[config.mk]
export PLATFORM = ihp-sg13g2
export DESIGN_NAME = keypad_scan_encoder_flat
export DESIGN_NICKNAME = d
export VERILOG_FILES = /design/src/rtl/keypad_scan_encoder_if.sv /design/src/rtl/keypad_scan_encoder.sv /design/src/flat_wrapper.sv
export SDC_FILE = /design/constraint.sdc
export NUM_CORES = 1
export LEC_CHECK = 0
export BUFFER_PORTS_ARGS = -buffer_cell sg13g2_buf_2
export CAP_MARGIN = 20
export CORE_ASPECT_RATIO = 0.6
export CORE_MARGIN = 20
export CORE_UTILIZATION = 54
export CTS_CLUSTER_DIAMETER = 150
export DETAILED_ROUTE_END_ITERATION = 10
export PLACE_DENSITY = 0.75
export SKIP_LAST_GASP = 1
export SLEW_MARGIN = 15
export SYNTH_ARGS = -nofsm -noshare
export SYNTH_HDL_FRONTEND = slang
export SYNTH_SLANG_ARGS = --single-unit
[constraint.sdc]
create_clock -name JM1222HM_clk -period 1.2 [get_ports JM1222HM_clk]
set_input_delay 0.24 -clock JM1222HM_clk [delete_from_list [all_inputs] [get_ports JM1222HM_clk]]
set_output_delay 0.24 -clock JM1222HM_clk [all_outputs]
set_load 0.02 [all_outputs]
[src/rtl/keypad_scan_encoder_if.sv]
`default_nettype none
// ============================================================================
// Module      : keypad_scan_encoder_if
// Description : Bundle of key-matrix pins and the key-code valid/ready
//               handshake between the keypad scanner and the calculator core.
//               The scanner uses the master modport and the core (or a test
//               environment) uses the slave modport.
// Revision    : 1.0 - initial release
// ============================================================================
interface keypad_scan_encoder_if;
   logic [3:0] JM1222HM_cols;   // matrix columns, active-low, asynchronous
   logic [3:0] JM1222HM_rows;   // matrix row drive, one-hot-low
   logic [3:0] JM1222HM_code;   // key code {row, col}
   logic       JM1222HM_valid;  // code holds an unconsumed key
   logic       JM1222HM_ready;  // consumer accepts the code
   logic       JM1222HM_ovf;    // a press was dropped while valid was pending

   modport master (
      input  JM1222HM_cols,
      input  JM1222HM_ready,
      output JM1222HM_rows,
      output JM1222HM_code,
      output JM1222HM_valid,
      output JM1222HM_ovf
   );

   modport slave (
      output JM1222HM_cols,
      output JM1222HM_ready,
      input  JM1222HM_rows,
      input  JM1222HM_code,
      input  JM1222HM_valid,
      input  JM1222HM_ovf
   );
endinterface
`default_nettype wire

[src/rtl/keypad_scan_encoder.sv]
`default_nettype none
// ============================================================================
// Module      : keypad_scan_encoder
// Description : Scans a 4x4 active-low key matrix one row at a time,
//               debounces a single pressed key, and hands a 4-bit code
//               {row, col} to the calculator core on a valid/ready handshake.
//               A press that arrives while a code is still pending is dropped
//               and flagged with a one-cycle ovf pulse.
//               Optional macro KEYPAD_REPEAT_EN: while a key stays held, the
//               same code is re-emitted every REPEAT_DLY samples.
// Revision    : 1.0 - initial release
// ============================================================================
module keypad_scan_encoder #(
   parameter int SCAN_DIV     = 1000,  // cycles per row, >= 4
   parameter int DEBOUNCE_CNT = 8      // agreeing samples for press/release, >= 1
`ifdef KEYPAD_REPEAT_EN
   ,parameter int REPEAT_DLY  = 64     // samples between auto-repeat codes
`endif
) (
   input  wire logic             JM1222HM_clk,
   input  wire logic             JM1222HM_rst,
   keypad_scan_encoder_if.master kp
);

   localparam int DIV_W = $clog2(SCAN_DIV);
   localparam int DB_W  = $clog2(DEBOUNCE_CNT + 1);
`ifdef KEYPAD_REPEAT_EN
   localparam int RP_W  = $clog2(REPEAT_DLY + 1);
`endif

   typedef enum logic [1:0] {
      ST_SCAN     = 2'd0,
      ST_DEBOUNCE = 2'd1,
      ST_HELD     = 2'd2
   } state_t;

   state_t            state_q;
   logic [3:0]        sync1_q;
   logic [3:0]        sync2_q;
   logic [DIV_W-1:0]  div_q;
   logic [3:0]        rows_q;
   logic [DB_W-1:0]   stable_q;
   logic [DB_W-1:0]   rel_q;
   logic [3:0]        cand_q;
   logic [3:0]        code_q;
   logic              valid_q;
   logic              ovf_q;
`ifdef KEYPAD_REPEAT_EN
   logic [RP_W-1:0]   rep_q;
`endif

   logic              w_sample;
   logic              w_single;
   logic [1:0]        w_col;
   logic [1:0]        w_row;
   logic              w_same;
   logic              w_all_high;
   logic              w_emit;
   logic [3:0]        w_new_code;

   assign w_sample   = (div_q == DIV_W'(SCAN_DIV - 1));
   assign w_all_high = (sync2_q == 4'b1111);
   assign w_same     = w_single && (w_col == cand_q[1:0]);

   // Decode the synchronized columns (exactly one low bit is a key) and the
   // currently driven row index.
   always_comb begin
      w_single = 1'b1;
      w_col    = 2'd0;
      case (sync2_q)
         4'b1110: w_col = 2'd0;
         4'b1101: w_col = 2'd1;
         4'b1011: w_col = 2'd2;
         4'b0111: w_col = 2'd3;
         default: w_single = 1'b0;
      endcase
      case (rows_q)
         4'b1101: w_row = 2'd1;
         4'b1011: w_row = 2'd2;
         4'b0111: w_row = 2'd3;
         default: w_row = 2'd0;
      endcase
   end

   // Decide whether this sample produces a key code and which code it is.
   always_comb begin
      w_emit     = 1'b0;
      w_new_code = cand_q;
      if (w_sample) begin
         case (state_q)
            ST_SCAN: begin
               w_emit     = w_single && (DEBOUNCE_CNT == 1);
               w_new_code = {w_row, w_col};
            end
            ST_DEBOUNCE: w_emit = w_same && (stable_q == DB_W'(DEBOUNCE_CNT - 1));
`ifdef KEYPAD_REPEAT_EN
            ST_HELD:     w_emit = w_same && (rep_q == RP_W'(REPEAT_DLY - 1));
`endif
            default:     w_emit = 1'b0;
         endcase
      end
   end

   // Scan/debounce state machine with registered row drive and handshake outputs.
   always_ff @(posedge JM1222HM_clk) begin
      if (JM1222HM_rst) begin
         state_q  <= ST_SCAN;
         sync1_q  <= 4'b1111;
         sync2_q  <= 4'b1111;
         div_q    <= '0;
         rows_q   <= 4'b1110;
         stable_q <= '0;
         rel_q    <= '0;
         cand_q   <= 4'd0;
         code_q   <= 4'd0;
         valid_q  <= 1'b0;
         ovf_q    <= 1'b0;
`ifdef KEYPAD_REPEAT_EN
         rep_q    <= '0;
`endif
      end else begin
         sync1_q <= kp.JM1222HM_cols;
         sync2_q <= sync1_q;
         div_q   <= w_sample ? '0 : div_q + DIV_W'(1);

         // Handshake: consume first, a same-cycle emit may reload.
         ovf_q <= 1'b0;
         if (valid_q && kp.JM1222HM_ready) begin
            valid_q <= 1'b0;
         end
         if (w_emit) begin
            if (!valid_q || kp.JM1222HM_ready) begin
               code_q  <= w_new_code;
               valid_q <= 1'b1;
            end else begin
               ovf_q   <= 1'b1;
            end
         end

         if (w_sample) begin
            case (state_q)
               ST_SCAN: begin
                  if (w_single) begin
                     cand_q <= {w_row, w_col};
                     if (DEBOUNCE_CNT == 1) begin
                        state_q <= ST_HELD;
                        rel_q   <= '0;
                     end else begin
                        state_q  <= ST_DEBOUNCE;
                        stable_q <= DB_W'(1);
                     end
`ifdef KEYPAD_REPEAT_EN
                     rep_q <= '0;
`endif
                  end else begin
                     rows_q <= {rows_q[2:0], rows_q[3]};
                  end
               end
               ST_DEBOUNCE: begin
                  if (w_same) begin
                     if (stable_q == DB_W'(DEBOUNCE_CNT - 1)) begin
                        state_q  <= ST_HELD;
                        stable_q <= '0;
                        rel_q    <= '0;
`ifdef KEYPAD_REPEAT_EN
                        rep_q    <= '0;
`endif
                     end else begin
                        stable_q <= stable_q + DB_W'(1);
                     end
                  end else begin
                     state_q  <= ST_SCAN;
                     stable_q <= '0;
                     rows_q   <= {rows_q[2:0], rows_q[3]};
                  end
               end
               ST_HELD: begin
                  if (w_all_high) begin
                     if (rel_q == DB_W'(DEBOUNCE_CNT - 1)) begin
                        state_q <= ST_SCAN;
                        rel_q   <= '0;
                        rows_q  <= {rows_q[2:0], rows_q[3]};
                     end else begin
                        rel_q <= rel_q + DB_W'(1);
                     end
                  end else begin
                     rel_q <= '0;
                  end
`ifdef KEYPAD_REPEAT_EN
                  // Only an unchanged single-key pattern keeps the repeat count.
                  if (w_same) begin
                     rep_q <= (rep_q == RP_W'(REPEAT_DLY - 1)) ? '0 : rep_q + RP_W'(1);
                  end else begin
                     rep_q <= '0;
                  end
`endif
               end
               default: state_q <= ST_SCAN;
            endcase
         end
      end
   end

   assign kp.JM1222HM_rows  = rows_q;
   assign kp.JM1222HM_code  = code_q;
   assign kp.JM1222HM_valid = valid_q;
   assign kp.JM1222HM_ovf   = ovf_q;

endmodule
`default_nettype wire
[src/flat_wrapper.sv]
// flat-port wrapper written by rule: the top's interface ports become plain ports
module keypad_scan_encoder_flat 
#(
   parameter int SCAN_DIV     = 1000,                         
   parameter int DEBOUNCE_CNT = 8                                                 

)
  (JM1222HM_clk, JM1222HM_rst, kp_JM1222HM_cols, kp_JM1222HM_ready, kp_JM1222HM_rows, kp_JM1222HM_code, kp_JM1222HM_valid, kp_JM1222HM_ovf);
  keypad_scan_encoder_if kp_i ();
  input  wire logic JM1222HM_clk;
  input  wire logic JM1222HM_rst;
  input wire logic [$bits(kp_i.JM1222HM_cols)-1:0] kp_JM1222HM_cols;
  input wire logic [$bits(kp_i.JM1222HM_ready)-1:0] kp_JM1222HM_ready;
  output wire logic [$bits(kp_i.JM1222HM_rows)-1:0] kp_JM1222HM_rows;
  output wire logic [$bits(kp_i.JM1222HM_code)-1:0] kp_JM1222HM_code;
  output wire logic [$bits(kp_i.JM1222HM_valid)-1:0] kp_JM1222HM_valid;
  output wire logic [$bits(kp_i.JM1222HM_ovf)-1:0] kp_JM1222HM_ovf;
  assign kp_i.JM1222HM_cols = kp_JM1222HM_cols;
  assign kp_i.JM1222HM_ready = kp_JM1222HM_ready;
  assign kp_JM1222HM_rows = kp_i.JM1222HM_rows;
  assign kp_JM1222HM_code = kp_i.JM1222HM_code;
  assign kp_JM1222HM_valid = kp_i.JM1222HM_valid;
  assign kp_JM1222HM_ovf = kp_i.JM1222HM_ovf;
  keypad_scan_encoder #(.SCAN_DIV(SCAN_DIV), .DEBOUNCE_CNT(DEBOUNCE_CNT)) u_core (.JM1222HM_clk(JM1222HM_clk), .JM1222HM_rst(JM1222HM_rst), .kp(kp_i));
endmodule
Word level (Yosys, flattened, before mapping)
Cells that the tools add are included.
- add/sub/neg operators: 3
- eq/ne operators: 22
- mux-type cells: 31
- bitwise gates (word level): 1
- reductions and logical operators: 18
- operators with widths (cell ; number):
    4-bit 2-to-1 mux ; 13
    4-bit == test, second input constant ; 6
    2-bit case mux with 3 select lines ; 3
    4-bit by 3-bit == test with 1-bit output, second input constant ; 4
    4-bit case mux with 2 select lines ; 2
    4-bit case mux with 3 select lines ; 1
    10-bit by 1-bit adder with 10-bit output, second input constant ; 1
    10-bit == test, second input constant ; 1
    2-bit 2-to-1 mux ; 5
    2-bit by 1-bit != test with 1-bit output, second input constant ; 5
    4-bit by 1-bit adder with 4-bit output, second input constant ; 2
    1-bit 2-to-1 mux ; 7
    3-bit AND reduction ; 2
    6-bit AND reduction ; 1
    5-bit AND reduction ; 1
    2-bit != test, second input constant ; 2
    4-bit AND reduction ; 1
    2-bit nonzero test ; 2
    2-bit OR reduction ; 2
    4-bit OR reduction ; 1
    1-bit logical AND ; 3
    3-bit != test, second input constant ; 1
    3-bit nonzero test ; 1
    2-bit by 1-bit == test with 1-bit output, second input constant ; 1
    other kinds (7) ; 7
- flip-flop bits (word level): 42

Depth between registers and ports, before layout
Gate-level depths: netlist of run 1.
- depth in word-level cells: 9
- gate-level depth with buffers: 7
- depth with buffers taken out: 6

Worst setup path after synthesis of run 1
No wires, ideal clock.
- path type: register to register
- start point: register u_core.sync2_q[2]
- end point: register u_core.code_q[0], in the netlist u_core.kp.JM1222HM_code[0]
- library setup time: 0.118 ns
- data arrival time: 1.123 ns
- data required time: 1.082 ns
- setup slack: -0.041 ns
- cell stages (with the launch flop): 8
- cells stage by stage: dfrbpq_1 buf_8 xor2_1 a22oi_1 nand2b_1 a21oi_2 nand3_1 mux2_1
- word-level cells in the longest chain between the ends: 8
- ends and longest elaborated chain (element ; line ; RTL):
    start: declaration ; keypad_scan_encoder.sv:39 ; logic [3:0] sync2_q;
    start signal: assignment ; keypad_scan_encoder.sv:123 ; sync2_q <= sync1_q;
    4-bit by 3-bit == test with 1-bit output / 4-bit == test (equally long branches) ; keypad_scan_encoder.sv:70 ; case (sync2_q)
    2-bit case mux with 3 select lines / 4-bit OR reduction (equally long branches) ; -- ;
    2-bit == test / 1-bit 2-to-1 mux (equally long branches) ; keypad_scan_encoder.sv:63, keypad_scan_encoder.sv:70 ;
    1-bit logical AND ; keypad_scan_encoder.sv:63 ; assign w_same = w_single && (w_col == cand_q[1:0]);
    1-bit logical AND ; keypad_scan_encoder.sv:95 ; ST_DEBOUNCE: w_emit = w_same && (stable_q == DB_W'(DEBOUNCE_CNT - 1));
    1-bit 2-to-1 mux ; keypad_scan_encoder.sv:90 ; case (state_q)
    1-bit 2-to-1 mux ; keypad_scan_encoder.sv:89 ; if (w_sample) begin
    2-bit AND reduction (no source line) ; -- ;
    end signal: assignment ; keypad_scan_encoder.sv:133 ; code_q <= w_new_code;
    end: declaration ; keypad_scan_encoder.sv:45 ; logic [3:0] code_q;
Parallel ways exist; a longest one is shown, timed or not.
A chain may end at the register's enable or synchronous reset.

Worst setup path after layout of run 1
- start point: register u_core.div_q[0]
- end point: register u_core.rows_q[1], in the netlist u_core.kp.JM1222HM_rows[1]
- word-level cells in the longest chain between the ends: 2
- ends and longest elaborated chain (element ; line ; RTL):
    start: declaration ; keypad_scan_encoder.sv:40 ; logic [DIV_W-1:0] div_q;
    start signal: assignment ; keypad_scan_encoder.sv:124 ; div_q <= w_sample ? '0 : div_q + DIV_W'(1);
    10-bit == test ; keypad_scan_encoder.sv:61 ; assign w_sample = (div_q == DIV_W'(SCAN_DIV - 1));
    6-bit AND reduction (no source line) ; -- ;
    end signal: assignment ; keypad_scan_encoder.sv:156 ; rows_q <= {rows_q[2:0], rows_q[3]};
    end signal: assignment ; keypad_scan_encoder.sv:174 ; rows_q <= {rows_q[2:0], rows_q[3]};
    end signal: assignment ; keypad_scan_encoder.sv:182 ; rows_q <= {rows_q[2:0], rows_q[3]};
    end: declaration ; keypad_scan_encoder.sv:41 ; logic [3:0] rows_q;
Every way passes these cells.

==> impl_results.html, run 1 <==
<table>
<tr><th>Metric</th><th>Value</th></tr>
<tr><th colspan="2">Routing</th></tr>
<tr><td>Iteration-0 DRC Markers</td><td>139</td></tr>
<tr><td>Routed wire per std cell</td><td>19.4 um</td></tr>
<tr><td>Total number of vias</td><td>2030</td></tr>
<tr><td>Number of nets with antenna violations after detailed routing</td><td>0</td></tr>
<tr><td>Final WL</td><td>7.38 mm</td></tr>
<tr><td>DRC viols</td><td>0</td></tr>
<tr><td>Vias per cell</td><td>5.33</td></tr>
<tr><td>Drt first pass iters</td><td>4</td></tr>
<tr><th colspan="2">Synth</th></tr>
<tr><td>Total of flip-flops plus latches after synthesis</td><td>42</td></tr>
<tr><td>Number of different library cells in the post-synthesis netlist</td><td>33</td></tr>
<tr><td>Dominant synthesized flop cell</td><td>sg13g2_dfrbpq_1</td></tr>
<tr><td>Synthesized area per cell</td><td>16.6 sq um</td></tr>
<tr><td>Number of warning messages in the yosys log</td><td>1</td></tr>
<tr><td>Cell count after synthesis</td><td>248</td></tr>
<tr><td>Synth top area share</td><td>0.498</td></tr>
<tr><td>Seq/Total Area, Yosys</td><td>0.498</td></tr>
<tr><td>Post-synthesis cell type with the largest combined area</td><td>sg13g2_dfrbpq_1</td></tr>
<tr><td>Top cells by area in the synthesized netlist</td><td>sg13g2_dfrbpq_1 (50%), sg13g2_mux2_1 (4.8%), sg13g2_nor2_1 (4.2%), sg13g2_a21oi_1 (4.2%), sg13g2_nand2_1 (3.3%)</td></tr>
<tr><td>Total standard cell area after synthesis</td><td>4130 sq um</td></tr>
<tr><th colspan="2">GRT</th></tr>
<tr><td>Sum of overflow across all layers after global routing</td><td>0</td></tr>
<tr><td>Antenna violations before repair</td><td>0</td></tr>
<tr><td>Tot GR Track Use</td><td>0.0643</td></tr>
<tr><td>Vias in the first global route</td><td>2148</td></tr>
<tr><td>Global-route wire length before repair</td><td>11.9 mm</td></tr>
<tr><td>Maximum number of pins on one net before global-route repair</td><td>9</td></tr>
<tr><th colspan="2">Clock network</th></tr>
<tr><td>Clk root buf</td><td>sg13g2_buf_4</td></tr>
<tr><td>Clock transition at the register clock pins on the worst setup and hold paths after CTS</td><td>0.04 ns</td></tr>
<tr><td>H-Tree Level Count</td><td>3</td></tr>
<tr><td>Skew-Pair Late Insertion Delay</td><td>0.24 ns</td></tr>
<tr><td>Num Clock Sinks</td><td>42</td></tr>
<tr><td>Number of buffers created by CTS</td><td>9</td></tr>
<tr><td>Buffer depth of the longest clock path</td><td>2</td></tr>
<tr><td>TritonCTS clock tree</td><td>built</td></tr>
<tr><th colspan="2">STA</th></tr>
<tr><td>Final-report max-slew violation count</td><td>0</td></tr>
<tr><td>Max-fanout violation count</td><td>0</td></tr>
<tr><td>Slew at the pin closest to its max-slew limit</td><td>0.215 ns</td></tr>
<tr><td>RSZ-0062 raised after global routing</td><td>true</td></tr>
<tr><td>Fmax</td><td>783 MHz</td></tr>
<tr><td>Post-route clock period utilization</td><td>1.06</td></tr>
<tr><td>Final worst hold slack</td><td>0.175 ns</td></tr>
<tr><td>Final worst slack</td><td>-0.0772 ns</td></tr>
<tr><td>Min Clock Period, post-route</td><td>1.28 ns</td></tr>
<tr><td>Remaining max-slew budget at the tightest pin</td><td>0.914</td></tr>
<tr><td>Final setup violating endpoints</td><td>20</td></tr>
<tr><td>Worst clock skew</td><td>0.00954 ns</td></tr>
<tr><td>Final number of hold-violating endpoints</td><td>0</td></tr>
<tr><th colspan="2">Critical path</th></tr>
<tr><td>Crit end category</td><td>register</td></tr>
<tr><td>Critical path peak fanout</td><td>4</td></tr>
<tr><td>Worst path most repeated cell</td><td>sg13g2_buf_1</td></tr>
<tr><td>Required time of the worst setup path</td><td>1.31 ns</td></tr>
<tr><td>CP Cell Sequence</td><td>and2_2 &gt; nand4_1 &gt; buf_1 &gt; buf_1 &gt; nor3_2 &gt; and2_1 &gt; a22oi_1 &gt; buf_4 &gt; mux2_1</td></tr>
<tr><td>Classification of the worst setup path</td><td>register to register</td></tr>
<tr><td>Critical Path Max Stage Delay</td><td>0.19 ns</td></tr>
<tr><td>Setup slack on the worst flop-to-flop path</td><td>-0.08 ns</td></tr>
<tr><td>CP arrival</td><td>1.39 ns</td></tr>
<tr><td>Length in cells of the worst reg-to-reg path</td><td>9</td></tr>
<tr><td>Startpoint type of the worst setup path</td><td>register</td></tr>
<tr><td>Critical-path top delay cell</td><td>sg13g2_dfrbpq_2</td></tr>
<tr><th colspan="2">Power</th></tr>
<tr><td>P per Cell Area</td><td>496 nW/um^2</td></tr>
<tr><td>Peak VDD IR</td><td>7.17 mV</td></tr>
<tr><td>Power after layout</td><td>2630 uW</td></tr>
<tr><td>Static leakage power</td><td>0.143 uW</td></tr>
<tr><th colspan="2">Floorplan</th></tr>
<tr><td>Die Area</td><td>16500 sq um</td></tr>
<tr><td>Core Footprint</td><td>7220 sq um</td></tr>
<tr><td>Vertical die dimension</td><td>108 um</td></tr>
<tr><td>Die X</td><td>153 um</td></tr>
<tr><td>Number of top-level pins</td><td>17</td></tr>
<tr><td>Num tapcells</td><td>0</td></tr>
<tr><td>Effective utilization at floorplan</td><td>0.572</td></tr>
<tr><td>Std-Cell Rows</td><td>17</td></tr>
<tr><th colspan="2">Layout</th></tr>
<tr><td>Layout overhead on the synthesized area</td><td>28.3%</td></tr>
<tr><td>Post-layout utilization of the core</td><td>0.734</td></tr>
<tr><td>Antenna diodes</td><td>0</td></tr>
<tr><td>Nets@finish</td><td>384</td></tr>
<tr><td>Post-Layout Cell Count</td><td>381</td></tr>
<tr><td>Share of cells above drive strength 1</td><td>0.199</td></tr>
<tr><th colspan="2">Placement</th></tr>
<tr><td>Placed cells</td><td>350</td></tr>
<tr><td>Number of buffers added on ports</td><td>16</td></tr>
<tr><td>Post-place setup slack</td><td>-0.0884 ns</td></tr>
<tr><td>GP Congestion</td><td>0.471</td></tr>
<tr><td>Half-perimeter wire length of the detailed placement result</td><td>5.55 mm</td></tr>
<tr><th colspan="2">Worst hold path</th></tr>
<tr><td>Number of stages on the worst hold path</td><td>2</td></tr>
<tr><td>Min-Delay Path Class</td><td>input port to register</td></tr>
<tr><th colspan="2">Flow run</th></tr>
<tr><td>Max-cap violations</td><td>0</td></tr>
<tr><th colspan="2">Status</th></tr>
<tr><td>Run status</td><td>complete, but fails checks</td></tr>
<tr><td>Violations in the final reports</td><td>setup timing</td></tr>
</table>
[flip-flops by register name, indices dropped and copies added (netlist names)]
name                      count
u_core.div_q                 10
u_core.cand_q                 4
u_core.kp.JM1222HM_code       4
u_core.kp.JM1222HM_rows       4
u_core.rel_q                  4
u_core.stable_q               4
u_core.sync1_q                4
u_core.sync2_q                4
u_core.state_q                2
u_core.kp.JM1222HM_ovf        1
u_core.kp.JM1222HM_valid      1
[layer usage]
metal / vias to the layer above / part of all wire / GRT usage / wire, um
Metal2: 894 / 0.49 / 0.152 / 3610
Metal4: 0 / 0.036 / 0 / 266
Metal1: 1087 / - / - / -
Metal3: 49 / 0.47 / 0.111 / 3500
Metal5: - / 0 / 0 / 0
[power breakdown]
part           internal [uW]  total (uW)  switching [uW]
logic                   55.4         133            77.3
clock network            290         616             325
registers               1870        1880            6.49
[kinds of logic after synthesis]
| group | Yosys count | share of synthesized area |
|---|---|---|
| simple gates | 128 | 0.279 |
| flops | 42 | 0.498 |
| compound gates | 36 | 0.0874 |
| buf+inv | 19 | 0.0462 |
| xor+xnor | 11 | 0.0387 |
| mux | 11 | 0.0484 |
| other cells | 1 | 0.00176 |
[cells in the mapped netlist (all sizes together) (5+ instances only)]
cell,count
nand4,6
or2,15
xor2,7
a22oi,6
buf,9
and3,5
nor3,6
nand3,7
nor2b,11
nand2b,14
nor2,24
inv,10
o21ai,6
dfrbpq,42
nand2,20
a21oi,20
and2,13
mux2,11
[metrics by stage]
step / area [sq um] / TNS [ns]
after floorplan: 4430 / -0.195
after global placement: 4860 / -0.593
after detailed placement: 4860 / -0.821
after CTS: 5160 / -0.154
after global routing: 5300 / -3.51
final: 5300 / -0.840
[timing repair]
action                     4_1_cts  5_1_grt
hold buffers                     0        0
pin swaps                       14       25
hold endpoints to repair         0        0
setup endpoints to repair       19       29
setup buffers                   10        9
resized for setup               13       23
[worst paths after layout]
| path | start | end |
|---|---|---|
| worst max-delay path | u_core.div_q[0] | u_core.kp.JM1222HM_rows[1] |
| worst min-delay path | kp_JM1222HM_cols[0] | u_core.sync1_q[0] |
| worst max register to register | u_core.div_q[0] | u_core.kp.JM1222HM_rows[1] |
| worst min register to register | u_core.sync1_q[0] | u_core.sync2_q[0] |
[layout make-up]
| class | instances | area [sq um] |
|---|---|---|
| clock buffers | 9 | 131 |
| clock inverters | 6 | 32.7 |
| fillers | 348 | 1920 |
| inverters | 10 | 54.4 |
| multi-input cells | 186 | 1980 |
| flip-flops and latches | 42 | 2070 |
| tie cells | 42 | 305 |
| repair buffers | 86 | 729 |
[placed cells by master (no fill, tap or decap), types with 6 or more instances in the layout]
master           instances
sg13g2_inv_1            16
sg13g2_nand2_1          17
sg13g2_mux2_1           11
sg13g2_buf_2            28
sg13g2_nand2b_1         14
sg13g2_o21ai_1           6
sg13g2_nand4_1           6
sg13g2_a22oi_1           6
sg13g2_and2_1            8
sg13g2_buf_1            53
sg13g2_nor2_1           17
sg13g2_nor2b_1          10
sg13g2_nand3_1           7
sg13g2_dfrbpq_1         37
sg13g2_nor2_2            7
sg13g2_xor2_1            7
sg13g2_a21oi_1          14
sg13g2_buf_4            12
sg13g2_a21oi_2           6
sg13g2_tiehi            42
sg13g2_or2_1            14
[critical path: cells and delay by family (launching register included)]
family / cells / cell delay (ns)
buffers and inverters: 3 / 0.30
AO/OA/AOI/OAI: 1 / 0.06
AND/OR/NAND/NOR: 4 / 0.48
flip-flops: 1 / 0.19
multiplexers: 1 / 0.13
Note: power is estimated with default switching activity, not from simulation.
==> run 2, diff against run 1 <==
CORE_MARGIN = 22   (was 20)
MAX_ROUTING_LAYER = Metal4   (was default)
==> run 2 against run 1 <==
Against the previous run:
- the flow still finishes with violations (setup timing)
- sequential power is essentially flat
- non-clock buffer count grew 5
- worst hold slack gained 0.0077 ns
- core utilization grew 0.35 points
==> impl_results.html, run 2 (synthesis results as in run 1) <==
<table>
<tr><th>Metric</th><th>Value</th></tr>
<tr><th colspan="2">Status</th></tr>
<tr><td>Run status</td><td>complete, but fails checks</td></tr>
<tr><td>Violations in the final reports</td><td>setup timing</td></tr>
<tr><th colspan="2">Clock network</th></tr>
<tr><td>Buffer depth of the longest clock path</td><td>2</td></tr>
<tr><td>Clk root buf</td><td>sg13g2_buf_4</td></tr>
<tr><td>Clock transition at the register clock pins on the worst setup and hold paths after CTS</td><td>0.05 ns</td></tr>
<tr><td>H-Tree Level Count</td><td>3</td></tr>
<tr><td>Skew-Pair Late Insertion Delay</td><td>0.23 ns</td></tr>
<tr><td>Total of hold buffers inserted after clock tree synthesis</td><td>0</td></tr>
<tr><td>Number of buffers created by CTS</td><td>9</td></tr>
<tr><td>TritonCTS clock tree</td><td>built</td></tr>
<tr><td>Num Clock Sinks</td><td>42</td></tr>
<tr><th colspan="2">STA</th></tr>
<tr><td>Worst clock skew</td><td>0.00643 ns</td></tr>
<tr><td>Final number of hold-violating endpoints</td><td>0</td></tr>
<tr><td>RSZ-0062 raised after global routing</td><td>true</td></tr>
<tr><td>Min Clock Period, post-route</td><td>1.26 ns</td></tr>
<tr><td>Final setup violating endpoints</td><td>12</td></tr>
<tr><td>Slew at the pin closest to its max-slew limit</td><td>0.211 ns</td></tr>
<tr><td>Final worst slack</td><td>-0.0554 ns</td></tr>
<tr><td>Remaining max-slew budget at the tightest pin</td><td>0.916</td></tr>
<tr><td>Fmax</td><td>797 MHz</td></tr>
<tr><td>Max-fanout violation count</td><td>0</td></tr>
<tr><td>Post-route clock period utilization</td><td>1.05</td></tr>
<tr><td>Total Negative Setup Slacks</td><td>-0.292 ns</td></tr>
<tr><td>Final-report max-slew violation count</td><td>0</td></tr>
<tr><th colspan="2">Routing</th></tr>
<tr><td>Drt first pass iters</td><td>4</td></tr>
<tr><td>DRC viols</td><td>0</td></tr>
<tr><td>Routed wire per std cell</td><td>19.0 um</td></tr>
<tr><td>Top Layer Used</td><td>Metal4</td></tr>
<tr><td>Metal3 Wirelength</td><td>3.52 mm</td></tr>
<tr><td>Metal4 wire length</td><td>331 um</td></tr>
<tr><td>Vias per cell</td><td>5.31</td></tr>
<tr><td>Final WL</td><td>7.36 mm</td></tr>
<tr><td>Length of routed wiring on Metal2</td><td>3.51 mm</td></tr>
<tr><td>Total number of vias</td><td>2056</td></tr>
<tr><td>Iteration-0 DRC Markers</td><td>181</td></tr>
<tr><td>Number of nets with antenna violations after detailed routing</td><td>0</td></tr>
<tr><th colspan="2">GRT</th></tr>
<tr><td>Global-route wire length before repair</td><td>11.7 mm</td></tr>
<tr><td>Maximum number of pins on one net before global-route repair</td><td>9</td></tr>
<tr><td>Tot GR Track Use</td><td>0.0816</td></tr>
<tr><td>Vias in the first global route</td><td>2060</td></tr>
<tr><td>Sum of overflow across all layers after global routing</td><td>0</td></tr>
<tr><td>Antenna violations before repair</td><td>0</td></tr>
<tr><th colspan="2">Layout</th></tr>
<tr><td>Flip-flop count of the largest register, all copies and words added</td><td>10</td></tr>
<tr><td>Largest reg by FF count</td><td>u_core.div_q</td></tr>
<tr><td>Antenna diodes</td><td>0</td></tr>
<tr><td>Share of cells above drive strength 1</td><td>0.191</td></tr>
<tr><td>Most frequent cells in the layout</td><td>sg13g2_buf_1 (61), sg13g2_tiehi (42), sg13g2_dfrbpq_1 (35), sg13g2_buf_2 (27), sg13g2_nand2_1 (18)</td></tr>
<tr><td>Post-Layout Cell Count</td><td>387</td></tr>
<tr><td>Number of filler instances in the final layout</td><td>339</td></tr>
<tr><td>Layout overhead on the synthesized area</td><td>28.9%</td></tr>
<tr><td>Nets@finish</td><td>389</td></tr>
<tr><td>Most common cell after layout, fill and taps aside</td><td>sg13g2_buf_1</td></tr>
<tr><th colspan="2">Power</th></tr>
<tr><td>Switching component of the power</td><td>400 uW</td></tr>
<tr><td>Static leakage power</td><td>0.144 uW</td></tr>
<tr><td>Proportion of power drawn by flip-flops and latches</td><td>0.716</td></tr>
<tr><td>P per Cell Area</td><td>494 nW/um^2</td></tr>
<tr><td>Proportion of power drawn by the clock network</td><td>0.234</td></tr>
<tr><td>Peak VDD IR</td><td>6.02 mV</td></tr>
<tr><td>Share of power burned in combinational logic</td><td>0.050</td></tr>
<tr><td>Internal power</td><td>2230 uW</td></tr>
<tr><td>Switching Share</td><td>0.152</td></tr>
<tr><th colspan="2">Floorplan</th></tr>
<tr><td>Num tapcells</td><td>0</td></tr>
<tr><td>Core Footprint</td><td>7220 sq um</td></tr>
<tr><td>Die Area</td><td>17500 sq um</td></tr>
<tr><td>Die X</td><td>157 um</td></tr>
<tr><td>Std-Cell Rows</td><td>17</td></tr>
<tr><td>Vertical die dimension</td><td>112 um</td></tr>
<tr><td>Effective utilization at floorplan</td><td>0.572</td></tr>
<tr><td>Number of top-level pins</td><td>17</td></tr>
<tr><th colspan="2">Flow run</th></tr>
<tr><td>Max-cap violations</td><td>0</td></tr>
<tr><th colspan="2">Placement</th></tr>
<tr><td>GP Congestion</td><td>0.584</td></tr>
<tr><td>Placed cells</td><td>343</td></tr>
<tr><td>Number of buffers added on ports</td><td>16</td></tr>
<tr><td>Half-perimeter wire length of the detailed placement result</td><td>5.38 mm</td></tr>
<tr><td>Post-place setup slack</td><td>-0.0737 ns</td></tr>
<tr><th colspan="2">Critical path</th></tr>
<tr><td>Required time of the worst setup path</td><td>1.31 ns</td></tr>
<tr><td>Crit end category</td><td>register</td></tr>
<tr><td>CP arrival</td><td>1.37 ns</td></tr>
<tr><td>Classification of the worst setup path</td><td>register to register</td></tr>
<tr><td>Critical path peak fanout</td><td>7</td></tr>
<tr><td>Startpoint type of the worst setup path</td><td>register</td></tr>
<tr><th colspan="2">Worst hold path</th></tr>
<tr><td>Min-Delay Path Class</td><td>input port to register</td></tr>
</table>
-- run 2: per-layer routing --
metal / up-vias / global-route usage
Metal3: 70 / 0.103
Metal2: 883 / 0.134
Metal5: - / -
Metal1: 1103 / -
Metal4: 0 / 0.00186
-- run 2: path summary, 6_finish.rpt --
check                                          from                         end  slack (ns)  cells after the start
worst max register to register    u_core.sync2_q[3]  u_core.kp.JM1222HM_rows[3]       -0.06                      8
worst min register to register    u_core.sync1_q[3]           u_core.sync2_q[3]        0.28                      1
worst max-delay path              u_core.sync2_q[3]  u_core.kp.JM1222HM_rows[3]       -0.06                      8
worst min-delay path            kp_JM1222HM_cols[0]           u_core.sync1_q[0]        0.18                      2
-- run 2: per-stage QoR --
stage,instance area (sq um),util,power (uW),hold slack (ns)
2_1_floorplan,4430,-,1990,0.247
3_3_place_gp,4790,0.664,2010,0.264
3_5_place_dp,4790,0.664,2010,0.273
4_1_cts,5080,0.704,2630,0.175
5_1_grt,5320,0.737,2720,0.162
6_report,5320,0.737,2630,0.183
-- run 2: cell type report --
type / count / area, sq um / share of cell area
sequential: 42 / 2070 / 0.389
multi-input combinational: 186 / 1960 / 0.369
timing repair buffer: 91 / 757 / 0.142
tie: 42 / 305 / 0.0573
clock buffer: 10 / 138 / 0.0259
inverter: 10 / 54.4 / 0.0102
clock inverter: 6 / 32.7 / 0.00614
-- run 2: power by group through the flow --
stage / clock (uW) / combinational, uW / sequential, uW
final: 616 / 131 / 1880
after global routing: 691 / 146 / 1880
after CTS: 636 / 114 / 1880
after detailed placement: 0 / 112 / 1900
after global placement: 0 / 110 / 1900
after floorplan: 0 / 83.8 / 1900
-- run 2: what timing repair did --
item                                    4_1_cts  5_1_grt
endpoints found under the setup margin       16       27
pin swaps                                    11       24
resized for setup                            12       25
setup buffers                                 9       21
-- run 2: worst max-delay path, stage by stage (launching register included) --
cell and delay (ns):
sg13g2_dfrbpq_2 0.23, sg13g2_xor2_1 0.14, sg13g2_a22oi_1 0.12, sg13g2_buf_1 0.10
sg13g2_a22oi_1 0.08, sg13g2_inv_1 0.06, sg13g2_a22oi_1 0.11, sg13g2_buf_2 0.13
sg13g2_mux2_1 0.17
==> run 3, diff against run 2 <==
CORE_MARGIN = default   (was 22)
RECOVER_POWER = 100   (was default)
==> run 3 against run 2 <==
Against the previous run:
- the flow still finishes with violations (setup timing)
- via count rose by 1.0%
- sequential cell count did not move
- die area fell by 13%
- clock-buffer cell count did not move
==> impl_results.html, run 3 (synthesis results as in run 1) <==
<table>
<tr><th>Metric</th><th>Value</th></tr>
<tr><th colspan="2">Status</th></tr>
<tr><td>Run status</td><td>complete, but fails checks</td></tr>
<tr><td>Violations in the final reports</td><td>setup timing</td></tr>
<tr><th colspan="2">GRT</th></tr>
<tr><td>Sum of overflow across all layers after global routing</td><td>0</td></tr>
<tr><td>Vias in the first global route</td><td>2047</td></tr>
<tr><td>Global-route wire length before repair</td><td>11.5 mm</td></tr>
<tr><td>Maximum number of pins on one net before global-route repair</td><td>9</td></tr>
<tr><td>Antenna violations before repair</td><td>0</td></tr>
<tr><td>Tot GR Track Use</td><td>0.0929</td></tr>
<tr><th colspan="2">STA</th></tr>
<tr><td>Final setup violating endpoints</td><td>23</td></tr>
<tr><td>Final number of hold-violating endpoints</td><td>0</td></tr>
<tr><td>RSZ-0062 raised after global routing</td><td>true</td></tr>
<tr><td>Post-route clock period utilization</td><td>1.15</td></tr>
<tr><td>Min Clock Period, post-route</td><td>1.38 ns</td></tr>
<tr><td>Slew at the pin closest to its max-slew limit</td><td>0.270 ns</td></tr>
<tr><td>Final-report max-slew violation count</td><td>0</td></tr>
<tr><td>Worst clock skew</td><td>0.00907 ns</td></tr>
<tr><td>Max-fanout violation count</td><td>0</td></tr>
<tr><td>Remaining max-slew budget at the tightest pin</td><td>0.892</td></tr>
<tr><td>Fmax</td><td>726 MHz</td></tr>
<tr><td>Final worst slack</td><td>-0.178 ns</td></tr>
<tr><th colspan="2">Clock network</th></tr>
<tr><td>Num Clock Sinks</td><td>42</td></tr>
<tr><td>H-Tree Level Count</td><td>3</td></tr>
<tr><td>Total of hold buffers inserted after clock tree synthesis</td><td>0</td></tr>
<tr><td>Number of buffers created by CTS</td><td>9</td></tr>
<tr><td>Buffer depth of the longest clock path</td><td>2</td></tr>
<tr><td>Clk root buf</td><td>sg13g2_buf_4</td></tr>
<tr><td>TritonCTS clock tree</td><td>built</td></tr>
<tr><td>Clock transition at the register clock pins on the worst setup and hold paths after CTS</td><td>0.04 ns</td></tr>
<tr><td>Skew-Pair Late Insertion Delay</td><td>0.23 ns</td></tr>
<tr><th colspan="2">Floorplan</th></tr>
<tr><td>Effective utilization at floorplan</td><td>0.572</td></tr>
<tr><td>Die Area</td><td>15200 sq um</td></tr>
<tr><td>Die X</td><td>148 um</td></tr>
<tr><td>Std-Cell Rows</td><td>17</td></tr>
<tr><td>Vertical die dimension</td><td>103 um</td></tr>
<tr><td>Number of top-level pins</td><td>17</td></tr>
<tr><td>Core Footprint</td><td>7220 sq um</td></tr>
<tr><td>Num tapcells</td><td>0</td></tr>
<tr><th colspan="2">Routing</th></tr>
<tr><td>Final WL</td><td>7.37 mm</td></tr>
<tr><td>Routed wire per std cell</td><td>18.9 um</td></tr>
<tr><td>Vias per cell</td><td>5.34</td></tr>
<tr><td>Number of nets with antenna violations after detailed routing</td><td>0</td></tr>
<tr><td>DRC viols</td><td>0</td></tr>
<tr><td>Drt first pass iters</td><td>4</td></tr>
<tr><td>Total number of vias</td><td>2077</td></tr>
<tr><td>Iteration-0 DRC Markers</td><td>169</td></tr>
<tr><th colspan="2">Layout</th></tr>
<tr><td>Number of filler instances in the final layout</td><td>322</td></tr>
<tr><td>Most frequent cells in the layout</td><td>sg13g2_buf_1 (71), sg13g2_tiehi (42), sg13g2_dfrbpq_1 (36), sg13g2_buf_2 (18), sg13g2_nor2_1 (17)</td></tr>
<tr><td>Most common cell after layout, fill and taps aside</td><td>sg13g2_buf_1</td></tr>
<tr><td>Largest reg by FF count</td><td>u_core.div_q</td></tr>
<tr><td>Flip-flop count of the largest register, all copies and words added</td><td>10</td></tr>
<tr><td>Antenna diodes</td><td>0</td></tr>
<tr><td>FF+latch area</td><td>2070 sq um</td></tr>
<tr><td>Layout overhead on the synthesized area</td><td>30.3%</td></tr>
<tr><td>Post-layout instance area</td><td>5380 sq um</td></tr>
<tr><td>Nets@finish</td><td>391</td></tr>
<tr><td>Share of cells above drive strength 1</td><td>0.183</td></tr>
<tr><td>Multi-input gate area in the final layout</td><td>2010 sq um</td></tr>
<tr><th colspan="2">Flow run</th></tr>
<tr><td>Max-cap violations</td><td>0</td></tr>
<tr><th colspan="2">Critical path</th></tr>
<tr><td>CP arrival</td><td>1.49 ns</td></tr>
<tr><td>Crit end category</td><td>register</td></tr>
<tr><td>Critical Path Max Stage Delay</td><td>0.19 ns</td></tr>
<tr><td>Worst path most repeated cell</td><td>sg13g2_buf_2</td></tr>
<tr><td>Classification of the worst setup path</td><td>register to register</td></tr>
<tr><td>Critical path peak fanout</td><td>4</td></tr>
<tr><td>CP Cell Sequence</td><td>and2_2 &gt; buf_1 &gt; nand4_1 &gt; buf_2 &gt; buf_2 &gt; nor3_2 &gt; and2_1 &gt; a22oi_1 &gt; buf_2 &gt; mux2_1</td></tr>
<tr><td>Startpoint type of the worst setup path</td><td>register</td></tr>
<tr><td>Critical-path top delay cell</td><td>sg13g2_dfrbpq_1</td></tr>
<tr><td>Setup slack on the worst flop-to-flop path</td><td>-0.18 ns</td></tr>
<tr><td>Required time of the worst setup path</td><td>1.31 ns</td></tr>
<tr><th colspan="2">Placement</th></tr>
<tr><td>Dpl cell area</td><td>4810 sq um</td></tr>
<tr><td>Number of buffers added on ports</td><td>16</td></tr>
<tr><td>Half-perimeter wire length of the detailed placement result</td><td>5.21 mm</td></tr>
<tr><td>GP Congestion</td><td>0.576</td></tr>
<tr><th colspan="2">Power</th></tr>
<tr><td>Peak VDD IR</td><td>6.50 mV</td></tr>
<tr><td>P per Cell Area</td><td>492 nW/um^2</td></tr>
<tr><td>Power after layout</td><td>2640 uW</td></tr>
<tr><td>Static leakage power</td><td>0.145 uW</td></tr>
<tr><th colspan="2">Worst hold path</th></tr>
<tr><td>Min-Delay Path Class</td><td>input port to register</td></tr>
</table>
run 3: cell count changes in the layout (fill, tap and decap cells not counted), sizes merged:
cell | previous run | this run
buf | 101 | 103
run 3: worst paths after layout:
| path | from | to | cells after the start |
|---|---|---|---|
| worst max-delay path | u_core.div_q[1] | u_core.kp.JM1222HM_rows[1] | 10 |
| worst min-delay path | kp_JM1222HM_cols[1] | u_core.sync1_q[1] | 2 |
| worst max register to register | u_core.div_q[1] | u_core.kp.JM1222HM_rows[1] | 10 |
| worst min register to register | u_core.stable_q[3] | u_core.stable_q[3] | 2 |
run 3: final cells by class:
class / instances / share of cell area
clock buffers: 10 / 0.0256
clock inverters: 6 / 0.00607
repair buffers: 93 / 0.143
inverters: 10 / 0.0101
multi-input cells: 186 / 0.373
tie cells: 42 / 0.0567
flip-flops and latches: 42 / 0.385
run 3: worst max-delay path, delay by kind of cell (launching register included):
kind | cells | cell delay [ns]
AO/OA/AOI/OAI | 1 | 0.06
buffers and inverters | 4 | 0.39
flip-flops | 1 | 0.19
multiplexers | 1 | 0.14
AND/OR/NAND/NOR | 4 | 0.46
run 3: power breakdown:
part	switching, uW	total, uW	internal, uW
Clock	319	619	300
Combinational	78.6	142	62.9
Sequential	9.00	1880	1870
run 3: repair_timing:
| item | CTS | global route |
|---|---|---|
| gates resized for setup | 12 | 30 |
| setup buffers | 13 | 20 |
| pin swaps | 9 | 31 |
| setup endpoints to repair | 20 | 28 |
run 3: through the flow:
step	cells	setup slack, ns	setup TNS, ns	util	hold slack, ns
after floorplan	289	-0.0409	-0.195	-	0.247
after global placement	345	-0.0765	-0.508	0.667	0.262
after detailed placement	345	-0.106	-1.03	0.667	0.267
after CTS	373	-0.0880	-0.596	0.709	0.165
after global routing	389	-0.288	-5.16	0.745	0.144
final	389	-0.178	-2.55	0.745	0.175
run 3: routing by layer:
metal | vias to the layer above | routed length, um | track usage
Metal5 | - | 0 | -
Metal4 | 0 | 338 | 0.000303
Metal3 | 58 | 3480 | 0.117
Metal2 | 911 | 3550 | 0.154
Metal1 | 1108 | - | -
